[config.mk]
export PLATFORM = asap7
export DESIGN_NAME = uart_tx_param_flat
export DESIGN_NICKNAME = d
export VERILOG_FILES = /design/src/rtl/uart_pkg.sv /design/src/rtl/uart_tx_param_if.sv /design/src/rtl/uart_sync_fifo.sv /design/src/rtl/uart_tx_param.sv /design/src/flat_wrapper.sv
export SDC_FILE = /design/constraint.sdc
export NUM_CORES = 1
export LEC_CHECK = 0
export BUFFER_PORTS_ARGS = -buffer_cell BUFx2_ASAP7_75t_R
export CAP_MARGIN = 20
export CORE_MARGIN = 1
export CORE_UTILIZATION = 58
export CORNER = TC
export CTS_CLUSTER_DIAMETER = 10
export DETAILED_ROUTE_END_ITERATION = 12
export PLACE_DENSITY = 0.78
export SYNTH_ARGS = -nofsm -noshare
export SYNTH_HDL_FRONTEND = slang
export SYNTH_SLANG_ARGS = --single-unit
[constraint.sdc]
# times in ps, capacitances in fF
create_clock -name i_clk -period 410 [get_ports i_clk]
set_clock_uncertainty 20 [all_clocks]
set_input_delay 61.5 -clock i_clk [delete_from_list [all_inputs] [get_ports i_clk]]
set_output_delay 61.5 -clock i_clk [all_outputs]
set_load 10 [all_outputs]
[src/rtl/uart_pkg.sv]
// rtl/uart_pkg.sv - shared UART types, parity encodings and baud helper
package uart_pkg;

    typedef logic [1:0] par_t;

    localparam par_t PAR_NONE = 2'd0;
    localparam par_t PAR_ODD  = 2'd1;
    localparam par_t PAR_EVEN = 2'd2;

    typedef enum logic [2:0] {
        ST_IDLE   = 3'd0,
        ST_START  = 3'd1,
        ST_DATA   = 3'd2,
        ST_PARITY = 3'd3,
        ST_STOP   = 3'd4
    } tx_state_e;

    // Truncating division; the receiver derives its sample timing from the same value.
    function automatic int clks_per_bit(input int freq, input int baud);
        return freq / baud;
    endfunction

endpackage

[src/rtl/uart_tx_param_if.sv]
// rtl/uart_tx_param_if.sv - word handshake into the UART transmitter FIFO
interface uart_tx_param_if #(
    parameter int DATA_BITS = 8
);
    import uart_pkg::*;

    logic                 tx_valid;
    logic [DATA_BITS-1:0] tx_data;
    par_t                 parity_type;
    logic                 tx_ready;

    modport master (output tx_valid, output tx_data, output parity_type, input tx_ready);
    modport slave  (input tx_valid, input tx_data, input parity_type, output tx_ready);

endinterface

[src/rtl/uart_sync_fifo.sv]
// rtl/uart_sync_fifo.sv - parametrised synchronous FIFO with push/pop/full/empty
module uart_sync_fifo #(
    parameter int WIDTH = 8,
    parameter int DEPTH = 4
) (
    input  logic             i_clk,
    input  logic             i_rst,
    input  logic             i_push,
    input  logic [WIDTH-1:0] i_wdata,
    input  logic             i_pop,
    output logic [WIDTH-1:0] o_rdata,
    output logic             o_full,
    output logic             o_empty
);
    localparam int AW = (DEPTH > 1) ? $clog2(DEPTH) : 1;

    logic [WIDTH-1:0] r_mem [DEPTH];
    logic [AW-1:0]    r_wptr;
    logic [AW-1:0]    r_rptr;
    logic [AW:0]      r_count;
    logic             w_do_push;
    logic             w_do_pop;

    assign o_full    = (r_count == (AW+1)'(DEPTH));
    assign o_empty   = (r_count == '0);
    assign w_do_push = i_push && !o_full;
    assign w_do_pop  = i_pop && !o_empty;
    assign o_rdata   = r_mem[r_rptr];

    always_ff @(posedge i_clk) begin
        if (w_do_push) begin
            r_mem[r_wptr] <= i_wdata;
        end
    end

    // DEPTH is a power of two, so the pointers wrap on their own.
    always_ff @(posedge i_clk) begin
        if (i_rst) begin
            r_wptr  <= '0;
            r_rptr  <= '0;
            r_count <= '0;
        end else begin
            if (w_do_push) begin
                r_wptr <= r_wptr + AW'(1);
            end
            if (w_do_pop) begin
                r_rptr <= r_rptr + AW'(1);
            end
            case ({w_do_push, w_do_pop})
                2'b10:   r_count <= r_count + (AW+1)'(1);
                2'b01:   r_count <= r_count - (AW+1)'(1);
                default: r_count <= r_count;
            endcase
        end
    end

endmodule

[src/rtl/uart_tx_param.sv]
// rtl/uart_tx_param.sv - FIFO-fed UART transmitter with per-frame parity mode
module uart_tx_param
    import uart_pkg::*;
#(
    parameter int CLK_FREQ   = 50_000_000,
    parameter int BAUD_RATE  = 115_200,
    parameter int DATA_BITS  = 8,
    parameter int STOP_BITS  = 1,
    parameter int FIFO_DEPTH = 4
) (
    input  logic           i_clk,
    input  logic           i_rst,
    uart_tx_param_if.slave s_tx,
    output logic           o_tx_serial,
    output logic           o_tx_busy,
    output logic           o_tx_done
);
    localparam int CPB = clks_per_bit(CLK_FREQ, BAUD_RATE);
    localparam int CW  = (CPB > 1) ? $clog2(CPB) : 1;
    localparam int IW  = $clog2(DATA_BITS);
    localparam int EW  = DATA_BITS + 2;

    localparam logic [2:0] S_IDLE   = ST_IDLE;
    localparam logic [2:0] S_START  = ST_START;
    localparam logic [2:0] S_DATA   = ST_DATA;
    localparam logic [2:0] S_PARITY = ST_PARITY;
    localparam logic [2:0] S_STOP   = ST_STOP;

    logic [2:0]           r_state;
    logic [CW-1:0]        r_cnt;
    logic [IW-1:0]        r_idx;
    logic                 r_stop_idx;
    logic [DATA_BITS-1:0] r_shift;
    logic                 r_par_en;
    logic                 r_par_bit;

    logic                 w_full;
    logic                 w_empty;
    logic                 w_pop;
    logic                 w_bit_end;
    logic                 w_frame_end;
    logic [EW-1:0]        w_head;
    par_t                 w_head_par;
    logic [DATA_BITS-1:0] w_head_data;

    assign s_tx.tx_ready = !w_full;
    assign {w_head_par, w_head_data} = w_head;
    assign w_bit_end   = (r_cnt == CW'(CPB - 1));
    assign w_frame_end = (r_state == S_STOP) && w_bit_end && (r_stop_idx == 1'(STOP_BITS - 1));
    assign w_pop       = !w_empty && ((r_state == S_IDLE) || w_frame_end);

    uart_sync_fifo #(
        .WIDTH (EW),
        .DEPTH (FIFO_DEPTH)
    ) u_fifo (
        .i_clk   (i_clk),
        .i_rst   (i_rst),
        .i_push  (s_tx.tx_valid),
        .i_wdata ({s_tx.parity_type, s_tx.tx_data}),
        .i_pop   (w_pop),
        .o_rdata (w_head),
        .o_full  (w_full),
        .o_empty (w_empty)
    );

    always_ff @(posedge i_clk) begin
        if (i_rst) begin
            r_state     <= S_IDLE;
            r_cnt       <= '0;
            r_idx       <= '0;
            r_stop_idx  <= 1'b0;
            r_shift     <= '0;
            r_par_en    <= 1'b0;
            r_par_bit   <= 1'b0;
            o_tx_serial <= 1'b1;
            o_tx_busy   <= 1'b0;
            o_tx_done   <= 1'b0;
        end else begin
            o_tx_done <= 1'b0;
            r_cnt     <= w_bit_end ? '0 : r_cnt + CW'(1);

            case (r_state)
                S_IDLE: begin
                    r_cnt <= '0;
                end
                S_START: begin
                    if (w_bit_end) begin
                        r_state     <= S_DATA;
                        r_idx       <= '0;
                        o_tx_serial <= r_shift[0];
                    end
                end
                S_DATA: begin
                    if (w_bit_end) begin
                        if (r_idx != IW'(DATA_BITS - 1)) begin
                            r_idx       <= r_idx + IW'(1);
                            r_shift     <= r_shift >> 1;
                            o_tx_serial <= r_shift[1];
                        end else if (r_par_en) begin
                            r_state     <= S_PARITY;
                            o_tx_serial <= r_par_bit;
                        end else begin
                            r_state     <= S_STOP;
                            r_stop_idx  <= 1'b0;
                            o_tx_serial <= 1'b1;
                        end
                    end
                end
                S_PARITY: begin
                    if (w_bit_end) begin
                        r_state     <= S_STOP;
                        r_stop_idx  <= 1'b0;
                        o_tx_serial <= 1'b1;
                    end
                end
                S_STOP: begin
                    if (w_frame_end) begin
                        o_tx_done <= 1'b1;
                        r_state   <= S_IDLE;
                        o_tx_busy <= 1'b0;
                    end else if (w_bit_end) begin
                        r_stop_idx <= 1'b1;
                    end
                end
                default: begin
                    r_state <= S_IDLE;
                end
            endcase

            // A pop overrides the IDLE fall-back so back-to-back frames have no gap.
            if (w_pop) begin
                r_state     <= S_START;
                r_cnt       <= '0;
                r_shift     <= w_head_data;
                r_par_en    <= (w_head_par == PAR_ODD) || (w_head_par == PAR_EVEN);
                r_par_bit   <= (w_head_par == PAR_EVEN) ? ^w_head_data : ~^w_head_data;
                o_tx_serial <= 1'b0;
                o_tx_busy   <= 1'b1;
            end
        end
    end

endmodule

[src/flat_wrapper.sv]
// flat-port wrapper written by rule: the top's interface ports become plain ports
module uart_tx_param_flat import uart_pkg::*;
#(
    parameter int CLK_FREQ   = 50_000_000,
    parameter int BAUD_RATE  = 115_200,
    parameter int DATA_BITS  = 8,
    parameter int STOP_BITS  = 1,
    parameter int FIFO_DEPTH = 4
)
  (i_clk, i_rst, o_tx_serial, o_tx_busy, o_tx_done, s_tx_tx_valid, s_tx_tx_data, s_tx_parity_type, s_tx_tx_ready);
  uart_tx_param_if #(.DATA_BITS(DATA_BITS)) s_tx_i ();
  input  logic i_clk;
  input  logic i_rst;
  output logic o_tx_serial;
  output logic o_tx_busy;
  output logic o_tx_done;
  input wire logic [$bits(s_tx_i.tx_valid)-1:0] s_tx_tx_valid;
  input wire logic [$bits(s_tx_i.tx_data)-1:0] s_tx_tx_data;
  input wire logic [$bits(s_tx_i.parity_type)-1:0] s_tx_parity_type;
  output wire logic [$bits(s_tx_i.tx_ready)-1:0] s_tx_tx_ready;
  assign s_tx_i.tx_valid = s_tx_tx_valid;
  assign s_tx_i.tx_data = s_tx_tx_data;
  assign s_tx_i.parity_type = s_tx_parity_type;
  assign s_tx_tx_ready = s_tx_i.tx_ready;
  uart_tx_param #(.CLK_FREQ(CLK_FREQ), .BAUD_RATE(BAUD_RATE), .DATA_BITS(DATA_BITS), .STOP_BITS(STOP_BITS), .FIFO_DEPTH(FIFO_DEPTH)) u_core (.i_clk(i_clk), .i_rst(i_rst), .s_tx(s_tx_i), .o_tx_serial(o_tx_serial), .o_tx_busy(o_tx_busy), .o_tx_done(o_tx_done));
endmodule
==> out/metrics.cfg, run 1 <==
[power]
leakagePower_nw = 48.9
pwr-share-clk = 0.147
p_seq_frac = 0.413
peakVddDrop_mv = 4.79
power.density_nw_per_um2 = 15900
p_sw_frac = 0.348
p_comb_frac = 0.440
power.switching_uw = 335
p_int_uw = 629

[global_routing]
grt_pass1_vias = 3363
top_usage_layer = M2
m4_usage = 0.0241
grt_pass1_wl_um = 1420
grt_usage = 0.0774
use_m2 = 0.173
grtUsagem3 = 0.154
grt_max_degree = 22
gr-total-overflow = 0

[sta]
setup_ws_ps = 55.4
rsz0062_at_grt = no
maxSlewViolCount = 0
worstMarginPinSlew_ps = 119
period_share = 0.865
fin_tns_setup_ps = 0
final_hold_viol_count = 0
timing.final.crit_period_ps = 355
setup_violations = 0
slew_headroom = 0.630
fmax_mhz = 2820

[worst_setup_path]
crit_type = reg2reg
cp.arrival_ps = 384
cp-start-kind = flip-flop
max_stage_delay_ps = 77
cp-end-kind = flip-flop
path_cells = NOR2x1 > AND4x1 > NAND2x1 > AO221x1 > NAND2x1 > OA21x2 > NOR2x1
required_ps = 439
ff2ff_setup_slack_ps = 55
crit_slowest_cell = AO221x1
cp_max_fo = 16

[die]
initial_utilization = 0.588
core_area_um2 = 95.0
die_y_um = 11.8
dieArea_um2 = 140
num_rows = 36
boundaryPins = 17
die_width_um = 11.8

[final_layout]
nets = 461
area_growth_pct = 8.43
drive_gt1_frac = 0.300
final_util = 0.637
num_antenna_cells = 0
num-fill-cells = 500

[clock_tree]
post-cts-setup-buffers = 0
cts_buffer_depth = 2
cts.sinks = 78
cts_resized = 0
cts_buffers = 9
clk_pin_slew_worst_paths_ps = 39
cts_root_buf = BUFx2
cts_tree = done
clk_latency_ps = 65
hold_buffers = 10
htreeDepth = 3

[detailed_routing]
drtPass1Iterations = 4
drt-vias-per-instance = 6.68
dr.first_iter.drc_count = 130
vias = 3508
drtAntennaViolNets = 0
routed_wl_um = 818
routedWlPerCell_um = 1.56
drc = 0

[place]
port-buffer-count = 16
preCtsSetupSlack_ps = 64.3
dp_hpwl_um = 568
gp_congestion = 0.520

[logic_synthesis]
seq_area_frac_synth = 0.407
syn_avg_cell_area_um2 = 0.132
synthCells = 423
synth_area_leaders = DFFHQNx1 (41%), NOR2x1 (9.4%), AO21x1 (7.4%)
synth_warnings = 1
synth_most_common_cell = DFFHQNx1
synth_nets = 436
ys_ff_latch = 78
synth.distinct_cells = 32
yosysTopAreaCellShare = 0.407
yosysTopAreaCell = DFFHQNx1
ys.flop_type = DFFHQNx1
async_reset_ff_frac = 0
synth_area_um2 = 55.8
synth_common_cells = DFFHQNx1 (78), NOR2x1 (60), AO21x1 (47)

[run]
drv_cap = 0

[status]
status = finished, final reports clean

[hold_path]
hold_path.class = in2reg

[final cells by class]
type                            count  area [um^2]  area share
Inverter                           34         1.50      0.0248
Clock inverter                      1       0.0729     0.00120
Tap cell                           72         2.10      0.0347
Sequential cell                    78         22.7       0.376
Multi-Input combinational cell    289         29.8       0.492
Clock buffer                       15         1.57      0.0260
Timing Repair Buffer               36         2.77      0.0458
[registers in the layout, summed over array words and instances (netlist names), 2 cells and up, named ones only]
signal	flops
u_core.u_fifo.r_wptr	2
u_core.u_fifo.r_mem	40
u_core.r_idx	3
u_core.r_shift	8
u_core.r_cnt	9
u_core.u_fifo.r_rptr	2
u_core.u_fifo.r_count	3
u_core.r_state	3
[final timing paths]
| kind | from | endpoint | cells after the start |
|---|---|---|---|
| max | u_core.r_cnt[0] | u_core.r_shift[6] | 7 |
| min reg2reg | u_core.r_stop_idx | u_core.r_stop_idx | 1 |
| min | s_tx_tx_data[6] | u_core.u_fifo.r_mem[2][6] | 3 |
| max reg2reg | u_core.r_cnt[0] | u_core.r_shift[6] | 7 |
[cell usage in the layout (no fill, tap or decap), drive strengths merged, types with 8 or more instances in the layout]
cell and n:
DFFHQN 78, OA211 18, INV 35, AO21 47, BUF 51, NAND2 33, XNOR2 8, OR2 9
AND2 17, NOR2 60, OA21 17, AND3 20, OR3 10
[stage by stage]
stage | instances | power, mW | area (um^2) | hold slack [ps]
6_report | 525 | 0.965 | 60.6 | 11.9
4_1_cts | 525 | 0.967 | 60.6 | 10.1
3_3_place_gp | 499 | 0.828 | 58.2 | 37.7
5_1_grt | 525 | 1.00 | 60.6 | 4.56
3_5_place_dp | 499 | 0.832 | 58.2 | 37.6
2_1_floorplan | 423 | 0.795 | 55.8 | 34.7
[power by group through the flow]
| stage | Clock [mW] | Combinational [mW] | Sequential [mW] |
|---|---|---|---|
| 2_1_floorplan | 0 | 0.392 | 0.403 |
| 3_3_place_gp | 0 | 0.418 | 0.410 |
| 3_5_place_dp | 0 | 0.422 | 0.410 |
| 4_1_cts | 0.143 | 0.425 | 0.399 |
| 5_1_grt | 0.150 | 0.446 | 0.404 |
| 6_report | 0.142 | 0.424 | 0.399 |
[routing by layer]
layer / wire (um) / up-vias
M7: 0 / -
M6: 0 / 0
M5: 19 / 0
M4: 51 / 18
M3: 396 / 127
M2: 350 / 1878
M1: - / 1485
[worst max-delay path, delay by kind of cell (launching register included)]
kind,cells,cell delay [ps]
and+or+nand+nor,5,123
AOI/OAI and AO/OA,2,115
DFF,1,77
[logic make-up after synthesis]
group | count (synthesis) | synth area share
flip-flops | 78 | 0.407
XOR/XNOR | 10 | 0.0287
buffers and inverters | 56 | 0.0593
AND/OR/NAND/NOR | 161 | 0.258
AO/OA/AOI/OAI | 118 | 0.247
Power figures use the tool's default switching activity.
==> run 2: changes to the inputs <==
--- a/config.mk
+++ b/config.mk
@@ -12,7 +12,10 @@
 export CORNER = TC
 export CTS_CLUSTER_DIAMETER = 10
 export DETAILED_ROUTE_END_ITERATION = 12
+export GPL_TIMING_DRIVEN = 0
 export PLACE_DENSITY = 0.78
 export SYNTH_ARGS = -nofsm -noshare
 export SYNTH_HDL_FRONTEND = slang
+export SYNTH_HIERARCHICAL = 1
+export SYNTH_MINIMUM_KEEP_SIZE = 0
 export SYNTH_SLANG_ARGS = --single-unit
==> run 2 against run 1 <==
Net effect: combinational power decreased by 34%; critical path type unchanged; sequential power decreased by 12%; die area increased by 2.9%.
==> out/metrics.cfg, run 2 <==
[logic_synthesis]
synth.distinct_cells = 38
ys.flop_type = DFFHQNx1
seq_area_frac_synth = 0.394
yosysTopAreaCellShare = 0.394
synth_nets = 472
synth_area_um2 = 57.8
ys_ff_latch = 78
yosysTopAreaCell = DFFHQNx1
synth_area_leaders = DFFHQNx1 (39%), NAND2x1 (9.5%), AO21x1 (6.5%)
synth_common_cells = DFFHQNx1 (78), NAND2x1 (63), INVx1 (55)
synth_warnings = 34
synth_most_common_cell = DFFHQNx1
synthCells = 459
syn_avg_cell_area_um2 = 0.126
async_reset_ff_frac = 0

[final_layout]
fin_cells = 574
stdcell_area_um2 = 64.3
drive_gt1_frac = 0.347
largest_register = u_core/u_fifo/r_mem
layout_commonest_cell = DFFHQNx1
nets = 511
area_growth_pct = 11.3
num_antenna_cells = 0
largest_reg_flops = 40
mostFrequentLayoutCells = DFFHQNx1 (78), NAND2x1 (63), INVx1 (55)
final_util = 0.666
multi_input_area_um2 = 30.4
top_regs = u_core/u_fifo/r_mem (40), u_core/r_cnt (9), u_core/r_shift (8)
num-fill-cells = 532
seq_area_um2 = 22.7

[status]
status = finished, final reports clean

[hold_path]
hold_depth = 3
hold_path.class = in2reg

[clock_tree]
hold_buffers = 11
cts_buffers = 9
cts_buffer_depth = 2
clk_pin_slew_worst_paths_ps = 41
cts_tree = done
cts_root_buf = BUFx2
clk_latency_ps = 66
cts.sinks = 78
htreeDepth = 3
post-cts-setup-buffers = 0
cts_resized = 0

[die]
boundaryPins = 17
core_area_um2 = 96.6
initial_utilization = 0.598
die_width_um = 12.0
dieArea_um2 = 144
die_y_um = 12.0
num_rows = 36

[sta]
period_share = 0.929
timing.final.crit_period_ps = 381
maxSlewViolCount = 0
fin_tns_setup_ps = 0
fmax_mhz = 2630
final_hold_viol_count = 0
worstMarginPinSlew_ps = 77.1
slew_headroom = 0.759
setup_violations = 0
setup_ws_ps = 29.1
rsz0062_at_grt = no
hold_ws_ps = 11.5

[detailed_routing]
drtAntennaViolNets = 0
wl_m2_um = 378
drtPass1Iterations = 3
drc = 0
routedWlPerCell_um = 1.63
routed_wl_um = 934
dr.first_iter.drc_count = 94
drt-vias-per-instance = 6.68
m3_length_um = 475
wl_m4_um = 63
vias = 3833

[place]
port-buffer-count = 16
preCtsSetupSlack_ps = 38.6
dp_hpwl_um = 701
dp.cells = 547
placed_area_um2 = 61.1
gp_congestion = 0.525

[worst_setup_path]
crit_type = reg2reg
required_ps = 452
ff2ff_path_depth = 9
crit_slowest_cell = DFFHQNx1
cp.arrival_ps = 423
max_stage_delay_ps = 76
cp-start-kind = flip-flop
cp_max_fo = 13
cp-end-kind = flip-flop
path_cells = NAND2x1 > OR5x1 > OA21x2 > OR2x6 > INVx6 > INVx1 > OR3x2 > XOR2x1 > AND2x4

[global_routing]
grt_pass1_wl_um = 1580
gr-total-overflow = 0
grt_pass1_vias = 3667
grt_max_degree = 14
grt_usage = 0.0815

[power]
p_sw_frac = 0.292
pwr-share-clk = 0.230
p_comb_frac = 0.342
leakagePower_nw = 56.3
p_int_uw = 582
power.density_nw_per_um2 = 12800
peakVddDrop_mv = 3.82
p_seq_frac = 0.427
power.switching_uw = 240
total_power_uw = 822

[run]
drv_cap = 0

-- run 2: cell count changes after synthesis, sizes merged, moves of 6 or more --
cell / before / now
NAND2: 33 / 64
AND3: 20 / 36
NOR2: 60 / 17
AO32: 1 / 7
OA21: 17 / 31
INV: 34 / 56
-- run 2: area by class of cell --
type,instances,area share
Clock inverter,1,0.00181
Inverter,56,0.0392
Multi-Input combinational cell,302,0.473
Buffer,23,0.0327
Tap cell,72,0.0327
Sequential cell,78,0.354
Timing Repair Buffer,28,0.0317
Clock buffer,14,0.0349
-- run 2: path summary, 6_finish.rpt --
path	start	end	slack [ps]
max	u_core/r_cnt[1]	flip-flop	29
min	s_tx_tx_data[3]	u_core/u_fifo/r_mem[3][3]	11
max reg2reg	u_core/r_cnt[1]	flip-flop	29
min reg2reg	u_core/u_fifo/r_rptr[0]	flip-flop	38
-- run 2: cell families (layout without fill, tap and decap cells) --
family	after synthesis	in the layout	synth area share
compound gates	120	120	0.222
buf+inv	79	122	0.0800
xor+xnor	14	14	0.0391
flops	78	78	0.394
simple gates	168	168	0.265
-- run 2: power by group through the flow --
| stage | sequential, mW | clock (mW) | combinational, mW |
|---|---|---|---|
| floorplan | 0.359 | 0 | 0.254 |
| global placement | 0.362 | 0 | 0.276 |
| detailed placement | 0.362 | 0 | 0.279 |
| CTS | 0.351 | 0.190 | 0.281 |
| global route | 0.355 | 0.196 | 0.295 |
| finish | 0.351 | 0.189 | 0.281 |
-- run 2: critical path, delay by kind of cell (launching register included) --
kind | cells | cell delay [ps]
XOR/XNOR | 1 | 28
buffers and inverters | 2 | 33
flip-flops | 1 | 76
AND/OR/NAND/NOR | 5 | 179
AO/OA/AOI/OAI | 1 | 38
-- run 2: routing by layer --
layer,part of all wire,GRT usage
M2,0.40,0.180
M3,0.51,0.170
M4,0.067,0.0225
M5,0.017,0.0233
M6,0,0
M7,0,0
==> run 3: changes to the inputs <==
--- a/config.mk
+++ b/config.mk
@@ -13,7 +13,7 @@
 export CTS_CLUSTER_DIAMETER = 10
 export DETAILED_ROUTE_END_ITERATION = 12
 export GPL_TIMING_DRIVEN = 0
-export PLACE_DENSITY = 0.78
+export PLACE_DENSITY = 0.79
 export SYNTH_ARGS = -nofsm -noshare
 export SYNTH_HDL_FRONTEND = slang
 export SYNTH_HIERARCHICAL = 1
==> run 3 against run 2 <==
Net effect: sequential cell count unchanged; count of clock-buffer cells in the layout unchanged; first-iteration DRC count down 5.3%; hold slack better by 0.48 ps; die area unchanged; combinational power about the same; cell area down 0.41%; total power down 2.0%; setup slack worse by 1.7 ps; sequential power about the same; non-clock buffer count unchanged; final cell count up 0.17%; largest cell class unchanged.
==> out/metrics.cfg, run 3 (synthesized netlist as in run 2, its figures left out) <==
[die]
die_y_um = 12.0
dieArea_um2 = 144
die_width_um = 12.0
num_rows = 36
initial_utilization = 0.598
boundaryPins = 17
core_area_um2 = 96.6

[global_routing]
grt_max_degree = 14
grt_usage = 0.0836
grt_pass1_wl_um = 1630
gr-total-overflow = 0
grt_pass1_vias = 3641

[final_layout]
num-fill-cells = 523
num_antenna_cells = 0
stdcell_area_um2 = 64.0
largest_register = u_core/u_fifo/r_mem
fin_cells = 575
nets = 511
largest_reg_flops = 40
final_util = 0.663
top_regs = u_core/u_fifo/r_mem (40), u_core/r_cnt (9), u_core/r_shift (8)
layout_commonest_cell = DFFHQNx1
drive_gt1_frac = 0.348
area_growth_pct = 10.8
mostFrequentLayoutCells = DFFHQNx1 (78), NAND2x1 (63), INVx1 (55)

[detailed_routing]
drc = 0
dr.first_iter.drc_count = 89
m3_length_um = 485
wl_m2_um = 383
drtPass1Iterations = 2
routedWlPerCell_um = 1.68
drtAntennaViolNets = 0
drt-vias-per-instance = 6.85
vias = 3939
wl_m4_um = 78
routed_wl_um = 965

[place]
dp.cells = 547
placed_area_um2 = 61.1
gp_congestion = 0.529
preCtsSetupSlack_ps = 36.0
port-buffer-count = 16
dp_hpwl_um = 704

[clock_tree]
htreeDepth = 3
post-cts-setup-buffers = 0
cts_tree = done
clk_pin_slew_worst_paths_ps = 41
cts_buffers = 9
cts.sinks = 78
cts_root_buf = BUFx2
cts_buffer_depth = 2
hold_buffers = 12
clk_latency_ps = 66
cts_resized = 0

[worst_setup_path]
required_ps = 454
crit_type = reg2reg
cp-start-kind = flip-flop
cp_max_fo = 10
cp.arrival_ps = 427
cp-end-kind = flip-flop

[power]
leakagePower_nw = 55.8
peakVddDrop_mv = 4.12
total_power_uw = 805
power.density_nw_per_um2 = 12600

[sta]
timing.final.crit_period_ps = 383
fmax_mhz = 2610
rsz0062_at_grt = no
maxSlewViolCount = 0
setup_ws_ps = 27.4
period_share = 0.933
worstMarginPinSlew_ps = 80.3
slew_headroom = 0.749
hold_ws_ps = 12.0
final_hold_viol_count = 0
fin_tns_setup_ps = 0
setup_violations = 0

[run]
drv_cap = 0

[hold_path]
hold_path.class = in2reg

[status]
status = finished, final reports clean

run 3: cell count changes in the layout (fill, tap and decap cells not counted), sizes merged:
cell | before | now
INV | 57 | 58
run 3: final timing paths:
| path | startpoint | to | slack, ps | cells past startpoint |
|---|---|---|---|---|
| worst max-delay path | flip-flop | u_core/r_par_bit | 27 | 9 |
| worst min-delay path | s_tx_tx_data[3] | u_core/u_fifo/r_mem[3][3] | 12 | 3 |
| worst max register to register | flip-flop | u_core/r_par_bit | 27 | 9 |
| worst min register to register | u_core/u_fifo/r_rptr[1] | flip-flop | 43 | 2 |
run 3: layout make-up:
class / instances / area [um^2] / share of cell area
timing repair buffer: 28 / 2.04 / 0.0319
clock buffer: 14 / 1.92 / 0.0301
sequential: 78 / 22.7 / 0.355
multi-input combinational: 302 / 30.4 / 0.475
clock inverter: 2 / 0.175 / 0.00273
inverter: 56 / 2.52 / 0.0394
tap: 72 / 2.10 / 0.0328
buffer: 23 / 2.10 / 0.0328
run 3: critical path: stages, from the launching register on:
cell      delay (ps)
DFFHQNx1          70
BUFx2             47
NAND2x1           14
OA211x2           37
AO21x1            29
XNOR2x2           32
XNOR2x2           35
XNOR2x2           30
XNOR2x2           34
OA211x2           30
run 3: routing by layer:
metal,up-vias,part of all wire,GRT usage
M7,-,0,0
M6,0,0,0
M5,0,0.019,0.0224
M4,20,0.081,0.0187
M3,197,0.50,0.173
M2,2109,0.40,0.191
M1,1613,-,-
run 3: power by group:
group | internal, mW | switching [mW] | total, mW
sequential | 0.315 | 0.0359 | 0.351
combinational | 0.158 | 0.125 | 0.283
clock | 0.0897 | 0.0817 | 0.171
total | 0.563 | 0.243 | 0.805
